### config.mk
export PLATFORM = asap7
export DESIGN_NAME = car_motion_ctrl
export DESIGN_NICKNAME = d
export VERILOG_FILES = /design/src/rtl/car_motion_ctrl.sv
export SDC_FILE = /design/constraint.sdc
export NUM_CORES = 1
export LEC_CHECK = 0
export ABC_AREA = 0
export BUFFER_PORTS_ARGS = -buffer_cell BUFx2_ASAP7_75t_R
export CORE_ASPECT_RATIO = 0.75
export CORE_MARGIN = 1.5
export CORE_UTILIZATION = 60
export CORNER = BC
export CTS_CLUSTER_DIAMETER = 25
export DETAILED_ROUTE_END_ITERATION = 7
export GPL_TIMING_DRIVEN = 0
export PLACE_DENSITY = 0.93
export SYNTH_ARGS = -nofsm -noshare
export SYNTH_HDL_FRONTEND = slang
export SYNTH_HIERARCHICAL = 1
export SYNTH_MINIMUM_KEEP_SIZE = 0
export SYNTH_SLANG_ARGS = --single-unit
### constraint.sdc
# times in ps, capacitances in fF
create_clock -name clk -period 440 [get_ports clk]
set_clock_uncertainty 5 [all_clocks]
set_input_delay 88 -clock clk [delete_from_list [all_inputs] [get_ports clk]]
set_output_delay 88 -clock clk [all_outputs]
set_load 2 [all_outputs]
### src/rtl/car_motion_ctrl.sv
// ---------------------------------------------------------------------------
// car_motion_ctrl
//   Frame-synchronous motion scheduler for the player car sprite.
//   Debounces the left/right buttons once per frame and runs an
//   IDLE/ACCEL/CRUISE/BRAKE FSM. Every state change happens on a clk edge
//   with frame_tick=1, so car_x stays constant for the renderer between ticks.
//
//   Per tick:
//     1) position moves by the speed held *before* this tick
//     2) FSM/speed update, which sees the debounced buttons held before this tick
//     3) debounce update
//
//   Build option: define WRAP_AROUND_EN to wrap car_x around the screen
//   instead of clamping (no bump, speed preserved).
//
// Ports
//   clk        in   pixel clock
//   rst_n      in   synchronous reset, active-low
//   frame_tick in   1-cycle pulse, once per frame
//   btn_left   in   raw left button
//   btn_right  in   raw right button
//   car_x      out  [9:0] car left-edge X position
//   speed      out  [2:0] current speed, pixels/frame
//   dir        out  0 = right, 1 = left
//   moving     out  speed != 0
//   bump       out  1-cycle pulse when the car is clamped at a screen edge
// ---------------------------------------------------------------------------

// One debounced button. The output flips only after DEBOUNCE_FRAMES
// consecutive tick samples that disagree with it.
module car_btn_debounce #(
    parameter int DEBOUNCE_FRAMES = 2
) (
    input  logic clk,
    input  logic rst_n,
    input  logic frame_tick,
    input  logic btn,
    output logic db
);
    localparam int CNT_W = (DEBOUNCE_FRAMES > 1) ? $clog2(DEBOUNCE_FRAMES) : 1;

    logic [CNT_W-1:0] cnt;

    always_ff @(posedge clk) begin
        if (!rst_n) begin
            db  <= 1'b0;
            cnt <= '0;
        end else if (frame_tick) begin
            if (btn == db) begin
                cnt <= '0;
            end else if (cnt == CNT_W'(DEBOUNCE_FRAMES - 1)) begin
                db  <= btn;
                cnt <= '0;
            end else begin
                cnt <= cnt + 1'b1;
            end
        end
    end
endmodule

module car_motion_ctrl #(
    parameter int X_MIN           = 0,
    parameter int X_MAX           = 600,
    parameter int X_RESET         = 100,
    parameter int MAX_SPEED       = 3,
    parameter int ACCEL_FRAMES    = 4,
    parameter int DEBOUNCE_FRAMES = 2
) (
    input  logic       clk,
    input  logic       rst_n,
    input  logic       frame_tick,
    input  logic       btn_left,
    input  logic       btn_right,
    output logic [9:0] car_x,
    output logic [2:0] speed,
    output logic       dir,
    output logic       moving,
    output logic       bump
);
    localparam int ACNT_W = (ACCEL_FRAMES > 1) ? $clog2(ACCEL_FRAMES) : 1;

    typedef enum logic [1:0] {
        IDLE   = 2'd0,
        ACCEL  = 2'd1,
        CRUISE = 2'd2,
        BRAKE  = 2'd3
    } state_t;

    state_t            state_q, state_d;
    logic [ACNT_W-1:0] acnt_q, acnt_d;
    logic [9:0]        car_x_d;
    logic [2:0]        speed_d;
    logic              dir_d, bump_d;

    // ---- debounce: index 0 = right, 1 = left ----
    logic [1:0] btn_raw, db;
    assign btn_raw = {btn_left, btn_right};

    for (genvar i = 0; i < 2; i++) begin : g_db
        car_btn_debounce #(.DEBOUNCE_FRAMES(DEBOUNCE_FRAMES)) u_db (
            .clk        (clk),
            .rst_n      (rst_n),
            .frame_tick (frame_tick),
            .btn        (btn_raw[i]),
            .db         (db[i])
        );
    end

    // Both or neither pressed means no request.
    logic req_r, req_l, req_any, req_same;
    assign req_r    = db[0] & ~db[1];
    assign req_l    = db[1] & ~db[0];
    assign req_any  = req_r | req_l;
    assign req_same = dir ? req_l : req_r;

    // ---- position datapath (11 bits so overflow past X_MAX is visible) ----
    logic [10:0] x_ext, spd_ext, sum_r, diff_l, pos_n;
    logic        ovf_r, ovf_l;

    assign x_ext   = {1'b0, car_x};
    assign spd_ext = {8'b0, speed};
    assign sum_r   = x_ext + spd_ext;
    assign diff_l  = x_ext - spd_ext;
    assign ovf_r   = !dir && (sum_r > 11'(X_MAX));
    assign ovf_l   =  dir && (x_ext < 11'(X_MIN) + spd_ext);

    always_comb begin
        pos_n = dir ? diff_l : sum_r;
`ifdef WRAP_AROUND_EN
        // Wrap: overshoot past one edge re-enters from the other edge.
        if (ovf_r)
            pos_n = 11'(X_MIN) + (sum_r - 11'(X_MAX) - 11'd1);
        else if (ovf_l)
            pos_n = 11'(X_MAX - X_MIN + 1) + x_ext - spd_ext;
`else
        if (ovf_r)
            pos_n = 11'(X_MAX);
        else if (ovf_l)
            pos_n = 11'(X_MIN);
`endif
    end

    // ---- state register ----
    always_ff @(posedge clk) begin
        if (!rst_n) begin
            state_q <= IDLE;
            acnt_q  <= '0;
            car_x   <= 10'(X_RESET);
            speed   <= 3'd0;
            dir     <= 1'b0;
            moving  <= 1'b0;
            bump    <= 1'b0;
        end else begin
            state_q <= state_d;
            acnt_q  <= acnt_d;
            car_x   <= car_x_d;
            speed   <= speed_d;
            dir     <= dir_d;
            moving  <= (speed_d != 3'd0);
            bump    <= bump_d;
        end
    end

    // ---- next state / outputs ----
    logic [2:0] spd_inc, spd_dec;
    assign spd_inc = speed + 3'd1;
    assign spd_dec = (speed == 3'd0) ? 3'd0 : speed - 3'd1;

    always_comb begin
        state_d = state_q;
        acnt_d  = acnt_q;
        car_x_d = car_x;
        speed_d = speed;
        dir_d   = dir;
        bump_d  = 1'b0;

        if (frame_tick) begin
            car_x_d = pos_n[9:0];

            unique case (state_q)
                IDLE: begin
                    if (req_any) begin
                        dir_d   = req_l;
                        speed_d = 3'd1;
                        acnt_d  = '0;
                        state_d = (MAX_SPEED == 1) ? CRUISE : ACCEL;
                    end
                end
                ACCEL: begin
                    if (!req_same) begin
                        // Braking starts on the tick the request drops.
                        speed_d = spd_dec;
                        acnt_d  = '0;
                        state_d = (spd_dec == 3'd0) ? IDLE : BRAKE;
                    end else if (acnt_q == ACNT_W'(ACCEL_FRAMES - 1)) begin
                        speed_d = spd_inc;
                        acnt_d  = '0;
                        if (spd_inc == 3'(MAX_SPEED))
                            state_d = CRUISE;
                    end else begin
                        acnt_d = acnt_q + 1'b1;
                    end
                end
                CRUISE: begin
                    if (!req_same) begin
                        speed_d = spd_dec;
                        acnt_d  = '0;
                        state_d = (spd_dec == 3'd0) ? IDLE : BRAKE;
                    end
                end
                BRAKE: begin
                    if (req_same && speed != 3'd0) begin
                        acnt_d  = '0;
                        state_d = ACCEL;
                    end else begin
                        // Opposite request keeps braking; reversal is
                        // picked up from IDLE on a later tick.
                        speed_d = spd_dec;
                        state_d = (spd_dec == 3'd0) ? IDLE : BRAKE;
                    end
                end
                default: state_d = IDLE;
            endcase

`ifndef WRAP_AROUND_EN
            // Hitting an edge overrides whatever the FSM decided this tick.
            if (ovf_r || ovf_l) begin
                bump_d  = 1'b1;
                speed_d = 3'd0;
                acnt_d  = '0;
                state_d = IDLE;
            end
`endif
        end
    end
endmodule
==> metrics, run 1 <==
post-CTS sizing=0; Mapped Cells=252; die height=9.11 um; antenna viol nets, final=0; Post-synth ARST share=0%; Detailed Place HPWL=472 um; Port Buffers=20; WP depth=12; Final Util=68.4%; synth warn=34; Worst Setup End Kind=flop; first-pass GRT wire length=976 um; largest net degree at the start of global routing=15; total track usage=7.50%; Hold Path Class=flop to flop; Placed Area=32.6 sq um; Final TNS setup=0 ps; vias per cell=7.68; Pwr Density=6110 nW/um^2; Synth top area share=23.4%; Mean Syn Cell Area=0.118 sq um; H-tree depth=1; postcts setup bufs=0; global route overflow=0; Final Hold Fails=0; critical path fanouts, max=10; CP bufs+invs=3; critical path cell sequence=BUFx2, NOR2x1, FAx1, FAx1, INVx1, OR4x1, AND3x1, AO21x1, AND2x2, AO32x1, BUFx6f, OR3x1; Residual DRC=0; Flop pwr share=47.0%; clk buf depth=2; most used cell, CP=FAx1; P_leak=22.6 nW; die width=11.1 um; # nets final=285; combinational share of power=34.2%; drt initial violations=40; clock-pin slew on the worst setup and hold paths=33 ps; Final Wtd Congestion=0.530; crit path to=moving; Final Cell Area=32.9 sq um; crit path launch type=flop; Synth Net Count=260; full die area=102 sq um; Yosys reg bits=24; unrepaired setup endpoints after global routing=false; n_diodes=0; fraction of layout cells with a size suffix above 1=34.8%; R2R Path Start=speed[0]; CP peak stage delay=52 ps; FF-to-FF path depth=12; final setup violation count=0; RR Endpoint=moving; CTS tree=done; Max-slew headroom=78.3%; outcome=completed; Clk network pwr share=18.8%; most common cell in the netlist=INVx1; FP Rows=22; Top FF cell, synth=DFFHQNx1; Sw Share=34.8%; area grow syn2layout=10.2%; synthesized area=29.9 sq um; dpl ws=84.6 ps; register area share after synthesis=23.4%; Slew @ Worst Pin=69.6 ps; hold_buf cts=0; Starting Density=62.1%; Core Area=48.1 sq um; via count=2456; CTS Buf Count=3; family with the most delay on the worst path=simple AND/OR/NAND/NOR gates; internal power=0.000131 W; I/O pins=21; minimum clock period=356 ps; WL/cell=1.94 um; Synth area leader=DFFHQNx1; Switch Pwr=0.0000699 W; Pre-antenna DRT Iters=4; max cap viols=0; WP data required=477 ps; worst hold margin=47.2 ps; crit path DAT=392 ps; CP max stage cell=DFFHQNx1; reg2reg setup slack=84 ps; vias in the first global route=2107; clock latency on the worst-skew pair=39 ps; synth top area cells=DFFHQNx1 (23%), AND3x1 (6.4%), OA21x2 (6.2%); Peak supply drop=0.00263 V; synth cell count leaders=INVx1 (28), DFFHQNx1 (24), AND3x1 (22); Total Wirelength=621 um; Max Fclk=2.81 GHz; critical setup path kind=flop to flop; clock root buffer=BUFx2; CTS Sinks=24; post-synthesis cell type count=37; CP startpoint=speed[0]; max-slew violations=0; final period utilization=80.8%; Final WS setup=84.5 ps
area by class of cell:
cell class,instances,area (sq um)
Sequential cell,24,7.00
Buffer,16,1.62
Fill cell,266,15.2
Clock buffer,3,0.219
Clock inverter,1,0.0729
Inverter,31,1.44
Timing Repair Buffer,20,1.46
Multi-Input combinational cell,181,19.8
Tap cell,44,1.28
power by group through the flow:
stage / Clock (W) / Combinational, W / Sequential [W]
CTS: 0.0000385 / 0.0000684 / 0.0000943
finish: 0.0000378 / 0.0000688 / 0.0000944
detailed placement: 0 / 0.0000682 / 0.0000975
global placement: 0 / 0.0000677 / 0.0000974
global route: 0.0000400 / 0.0000711 / 0.0000947
floorplan: 0 / 0.0000573 / 0.0000968
worst min path at each step:
stage / from / end / slack (ps) / cells after the start
4_1_cts: g_db[0].u_db/db / g_db[0].u_db/db / 48 / 2
2_1_floorplan: g_db[0].u_db/db / g_db[0].u_db/db / 44 / 2
3_3_place_gp: g_db[1].u_db/db / g_db[1].u_db/db / 45 / 2
6_report: g_db[0].u_db/db / g_db[0].u_db/db / 47 / 2
5_1_grt: g_db[0].u_db/cnt / g_db[0].u_db/db / 50 / 2
3_5_place_dp: g_db[0].u_db/db / g_db[0].u_db/db / 46 / 2
routing by layer:
metal  vias to the layer above  GRT usage (%)  wire length, um
M5                           0           1.12               12
M7                           -              0                0
M2                        1259           18.2              219
M1                         939              -                -
M6                           0              0                0
M3                         238           14.4              291
M4                          20           2.53               98
cell families (layout without fill, tap and decap cells):
family	count (synthesis)	after routing	synth area share (%)
AND/OR/NAND/NOR	101	101	32.9
AO/OA/AOI/OAI	66	66	25.3
buffers and inverters	47	71	10.3
flip-flops	24	24	23.4
XOR/XNOR	11	11	6.01
adder cells (fa/ha/maj)	3	3	2.05
tightest hold or removal path, cell delays in order (launching register included):
cell and delay (ps):
DFFHQNx1 48, OAI21x1 7, AND3x1 11
cell usage in the layout, fill, tap and decap left out, drive strengths merged:
cell / count
DFFHQN: 24
OR3: 14
AO221: 2
XOR2: 2
OA21: 18
NAND2: 11
FA: 3
OA31: 1
OA211: 10
NAND3: 3
AO31: 1
OR2: 1
AND2: 10
XNOR2: 9
AO21: 15
BUF: 39
NOR2: 14
AOI211: 4
OAI21: 3
AOI21: 5
AND3: 22
AOI22: 1
AO32: 4
AO22: 2
AND5: 5
INV: 32
AND4: 17
OR4: 4
stage by stage:
step           power [W]  instances
6_report        0.000201        320
5_1_grt         0.000206        320
4_1_cts         0.000201        320
3_5_place_dp    0.000166        316
3_3_place_gp    0.000165        316
2_1_floorplan   0.000154        252
state kept, by name, summed over array words and instances (netlist names):
register and count:
g_db.u_db/cnt 2, bump 1, dir 1, acnt_q 2, car_x 10, speed 3
moving 1, state_q 2, g_db.u_db/db 2
No activity file was read; power rests on OpenSTA's default activity.
==> run 2, diff against run 1 <==
--- a/config.mk
+++ b/config.mk
@@ -5,7 +5,7 @@
 export SDC_FILE = /design/constraint.sdc
 export NUM_CORES = 1
 export LEC_CHECK = 0
-export ABC_AREA = 0
+export ABC_AREA = 1
 export BUFFER_PORTS_ARGS = -buffer_cell BUFx2_ASAP7_75t_R
 export CORE_ASPECT_RATIO = 0.75
 export CORE_MARGIN = 1.5
==> constraint.sdc (replaced) <==
# times in ps, capacitances in fF
create_clock -name clk -period 345 [get_ports clk]
set_clock_uncertainty 5 [all_clocks]
set_input_delay 69 -clock clk [delete_from_list [all_inputs] [get_ports clk]]
set_output_delay 69 -clock clk [all_outputs]
set_load 2 [all_outputs]
==> metrics, run 2 <==
CTS Sinks=24; Hold Crit Endpoint=g_db[1].u_db/cnt; via count=2215; Final Wtd Congestion=0.517; Synth area leader=DFFHQNx1; most frequent cells in the layout=NAND2x1 (38), INVx1 (34), AO21x1 (26); Mean Syn Cell Area=0.116 sq um; largest net degree at the start of global routing=13; clock-pin slew on the worst setup and hold paths=30 ps; post-synthesis cell type count=38; critical path cell sequence=INVx1, FAx1, FAx1, NAND2x2, NOR2x1, XOR2x2, OAI21x1, AOI21x1, NOR2x2, NAND2x2, NOR2x1, AO21x1, AND2x4; crit path launch type=flop; FP Rows=22; unrepaired setup endpoints after global routing=false; drt initial violations=50; synth cell count leaders=NAND2x1 (38), INVx1 (34), AO21x1 (26); area grow syn2layout=9.31%; Pre-antenna DRT Iters=2; Post-synth ARST share=0%; worst hold stages=1; WP data required=378 ps; RR Endpoint=car_x[0]; critical setup path kind=flop to flop; Hold Crit Start=g_db[1].u_db/cnt; postcts setup bufs=0; register area share after synthesis=22.0%; synth top area cells=DFFHQNx1 (22%), NAND2x1 (10%), AO21x1 (7.2%); H-tree depth=1; vias in the first global route=2083; family with the most delay on the worst path=simple AND/OR/NAND/NOR gates; WP depth=13; Top FF cell, synth=DFFHQNx1; # nets final=306; clk buf depth=2; minimum clock period=328 ps; Pwr Density=7580 nW/um^2; CP bufs+invs=1; vias per cell=6.51; Detailed Place HPWL=462 um; Synth top area share=22.0%; synthesized area=31.8 sq um; global route overflow=0; Synth Net Count=281; Mapped Cells=273; post-CTS sizing=0; Worst Setup End Kind=flop; Hold Path Class=flop to flop; WL/cell=1.64 um; FF-to-FF path depth=13; antenna viol nets, final=0; Residual DRC=0; full die area=106 sq um; final period utilization=95.0%; reg2reg setup slack=17 ps; Peak supply drop=0.00257 V; synth warn=34; clock latency on the worst-skew pair=37 ps; hold_buf cts=0; Port Buffers=20; Starting Density=63.9%; R2R Path Start=car_x[1]; Max Fclk=3.05 GHz; Total Wirelength=559 um; Max-slew headroom=74.8%; most flop-heavy register=car_x; total power=0.000263 W; outcome=completed; most common cell after layout, fill and taps aside=NAND2x1; Final TNS setup=0 ps; total track usage=6.54%; CTS Buf Count=3; critical path fanouts, max=5; die height=9.30 um; clock root buffer=BUFx2; I/O pins=21; n_diodes=0; CP max stage cell=DFFHQNx1; Core Area=49.7 sq um; Slew @ Worst Pin=80.5 ps; fraction of layout cells with a size suffix above 1=29.7%; Yosys reg bits=24; crit path DAT=361 ps; CP peak stage delay=54 ps; Largest regs=car_x (10), speed (3); Final Hold Fails=0; P_leak=23.5 nW; max-slew violations=0; Largest register FFs=10; max cap viols=0; final setup violation count=0; CTS tree=done; most common cell in the netlist=NAND2x1; die width=11.4 um; first-pass GRT wire length=942 um
==> run 2: cell count changes in the layout (fill, tap and decap cells not counted), moves of 6 or more <==
cell	before	now
OA211x2	10	3
AOI21x1	5	18
BUFx2	32	23
AND4x1	16	1
INVx1	28	34
OAI21x1	3	14
NAND2x1	11	38
AND3x1	22	8
OR3x1	14	0
NOR2x1	14	25
AO21x1	15	26
OA21x2	18	6
==> run 2: cell type report <==
class	count	area, sq um
timing repair buffer	20	1.46
fill	288	15.0
clock buffer	3	0.219
inverter	46	2.43
buffer	9	1.12
tap	44	1.28
sequential	24	7.00
multi-input combinational	194	21.2
==> run 2: routing by layer <==
layer | routed length (um) | GRT usage [%]
M2 | 231 | 15.7
M3 | 263 | 12.9
M4 | 55 | 1.87
M5 | 9 | 0.974
M6 | 0 | 0
M7 | 0 | 0
==> run 2: cell families after synthesis <==
group,count (synthesis),synth area share (%)
compound gates,77,26.9
flops,24,22.0
simple gates,105,33.4
xor+xnor,9,4.54
buf+inv,55,11.2
fa+ha+maj,3,1.93
==> run 2: power breakdown <==
part	leakage (nW)	internal, W	total [W]	switching, W
clock	0.130	0.0000120	0.0000442	0.0000322
combinational	19.5	0.0000416	0.000100	0.0000586
sequential	3.84	0.000112	0.000119	0.00000646
total	23.5	0.000166	0.000263	0.0000972
==> run 2: how the worst max path moves through the flow <==
stage / start / end
after floorplan: car_x[1] / acnt_q[0]
after global placement: car_x[1] / acnt_q[0]
after detailed placement: car_x[1] / acnt_q[1]
after CTS: car_x[1] / car_x[0]
after global routing: car_x[1] / acnt_q[0]
final: car_x[1] / car_x[0]
==> run 2: stage by stage <==
step / cells / area [sq um] / utilization, % / hold WS [ps] / setup WS [ps]
2_1_floorplan: 273 / 31.8 / - / 36.0 / 32.4
3_3_place_gp: 337 / 34.5 / 69.4 / 36.8 / 20.7
3_5_place_dp: 337 / 34.5 / 69.4 / 37.3 / 15.4
4_1_cts: 340 / 34.7 / 69.9 / 38.3 / 17.4
5_1_grt: 340 / 34.7 / 69.9 / 38.8 / 5.02
6_report: 340 / 34.7 / 69.9 / 38.1 / 17.2
==> run 3, diff against run 2 <==
--- a/config.mk
+++ b/config.mk
@@ -9,12 +9,14 @@
 export BUFFER_PORTS_ARGS = -buffer_cell BUFx2_ASAP7_75t_R
 export CORE_ASPECT_RATIO = 0.75
 export CORE_MARGIN = 1.5
-export CORE_UTILIZATION = 60
+export CORE_UTILIZATION = 54
 export CORNER = BC
+export CTS_BUF_LIST = BUFx16f_ASAP7_75t_R
 export CTS_CLUSTER_DIAMETER = 25
 export DETAILED_ROUTE_END_ITERATION = 7
 export GPL_TIMING_DRIVEN = 0
-export PLACE_DENSITY = 0.93
+export PLACE_DENSITY = 0.89
+export RECOVER_POWER = 50
 export SYNTH_ARGS = -nofsm -noshare
 export SYNTH_HDL_FRONTEND = slang
 export SYNTH_HIERARCHICAL = 1
==> constraint.sdc (replaced) <==
# times in ps, capacitances in fF
create_clock -name clk -period 264 [get_ports clk]
set_clock_uncertainty 5 [all_clocks]
set_input_delay 52.8 -clock clk [delete_from_list [all_inputs] [get_ports clk]]
set_output_delay 52.8 -clock clk [all_outputs]
set_load 2 [all_outputs]
==> metrics, run 3 (same netlist as run 2, synthesis figures left out) <==
Max-slew headroom=75.5%; Slew @ Worst Pin=78.5 ps; Final Hold Fails=0; final setup violation count=18; minimum clock period=300 ps; fraction of layout cells with a size suffix above 1=35.9%; clk buf depth=2; Port Buffers=20; Largest register FFs=10; Detailed Place HPWL=465 um; Final WS setup=-36.1 ps; Peak supply drop=0.00496 V; combinational share of power=30.2%; die width=11.9 um; Switch Pwr=0.000143 W; Total Wirelength=604 um; drt initial violations=26; critical setup path kind=flop to flop; max-slew violations=0; die height=9.64 um; Final Cell Area=37.3 sq um; Residual DRC=0; failing checks=negative setup slack; Hold Path Class=input pin to flop; final period utilization=114%; Starting Density=55.7%; via count=2364; n_diodes=0; # nets final=321; Largest regs=car_x (10), speed (3); M4 wire length=65 um; clock-pin slew on the worst setup and hold paths=10 ps; largest net degree at the start of global routing=15; Pwr Density=12200 nW/um^2; Placed Area=34.7 sq um; Max Fclk=3.33 GHz; critical path fanouts, max=3; FP Rows=24; CTS tree=done; I/O pins=21; vias in the first global route=2160; area grow syn2layout=17.5%; # fillers=290; outcome=finished, violations left; Pre-antenna DRT Iters=4; clock latency on the worst-skew pair=30 ps; WL M3=292 um; Routed M2 length=231 um; hold_buf cts=0; Clk network pwr share=35.4%; max cap viols=0; most flop-heavy register=car_x; dpl ws=-60.5 ps; H-tree depth=1; global route overflow=0; Final Wtd Congestion=0.517; crit path launch type=flop; CTS Sinks=24; clock root buffer=BUFx16f; vias per cell=6.57; first-pass GRT wire length=986 um; total track usage=6.68%; most common cell after layout, fill and taps aside=NAND2x1; crit path DAT=316 ps; unrepaired setup endpoints after global routing=true; Core Area=57.0 sq um; Flop pwr share=34.4%; Sw Share=31.3%; reg2reg setup slack=-36 ps; most frequent cells in the layout=NAND2x1 (38), INVx1 (31), AO21x1 (25); WP data required=280 ps; full die area=114 sq um; CTS Buf Count=3; internal power=0.000314 W; P_leak=26.5 nW; antenna viol nets, final=0; WL/cell=1.68 um; Worst Setup End Kind=flop
## run 3: power by group through the flow
stage / Combinational (W) / Clock, W / Sequential, W
2_1_floorplan: 0.000114 / 0 / 0.000160
3_3_place_gp: 0.000129 / 0 / 0.000161
3_5_place_dp: 0.000131 / 0 / 0.000161
4_1_cts: 0.000137 / 0.000163 / 0.000157
5_1_grt: 0.000144 / 0.000166 / 0.000157
6_report: 0.000138 / 0.000162 / 0.000157
## run 3: through the flow
stage / hold slack (ps) / power, W / std cells / util (%) / setup TNS (ps)
3_5_place_dp: 37.5 / 0.000291 / 341 / 60.8 / -792
2_1_floorplan: 36.0 / 0.000274 / 273 / - / -496
5_1_grt: 35.7 / 0.000467 / 360 / 65.5 / -615
3_3_place_gp: 36.8 / 0.000290 / 341 / 60.8 / -764
4_1_cts: 35.4 / 0.000458 / 358 / 65.4 / -466
6_report: 34.9 / 0.000457 / 360 / 65.5 / -449
## run 3: what timing repair did
action,in CTS,in global routing
pin swaps,22,10
endpoints found under the setup margin,18,19
setup buffers,13,4
gates resized for setup,10,0
## run 3: worst max-delay path, cell delays in order, from the launching register on
cell and delay (ps):
DFFHQNx1 41, BUFx6f 17, INVx6 5, FAx1 22
FAx1 56, NOR2x1 16, AOI211x1 17, OAI21x1 13
AOI21x1 16, BUFx6f 17, NOR2x2 9, NAND2x2 10
BUFx6f 16, OAI22x1 9, NAND2x1 11, NAND2x1 11
## run 3: final timing paths
check,startpoint,end,cells after the start
setup / recovery,speed[1],moving,15
hold / removal,rst_n,g_db[0].u_db/cnt,3
setup reg to reg,speed[1],moving,15
hold reg to reg,g_db[1].u_db/cnt,g_db[1].u_db/cnt,1
## run 3: area by class of cell
| cell class | count | area [sq um] | area share, % |
|---|---|---|---|
| tap | 48 | 1.40 | 3.75 |
| buffer | 8 | 0.962 | 2.58 |
| inverter | 46 | 2.52 | 6.76 |
| clock inverter | 1 | 0.0729 | 0.195 |
| sequential | 24 | 7.03 | 18.8 |
| multi-input combinational | 194 | 21.4 | 57.2 |
| timing repair buffer | 36 | 3.03 | 8.12 |
| clock buffer | 3 | 0.962 | 2.58 |
## run 3: routing by layer
| metal | part of all wire, % | GRT usage, % | vias up |
|---|---|---|---|
| M6 | 0 | 0 | 0 |
| M4 | 11 | 1.60 | 18 |
| M7 | 0 | 0 | - |
| M1 | - | - | 950 |
| M5 | 2.3 | 0.944 | 0 |
| M2 | 38 | 16.0 | 1260 |
| M3 | 48 | 13.5 | 136 |
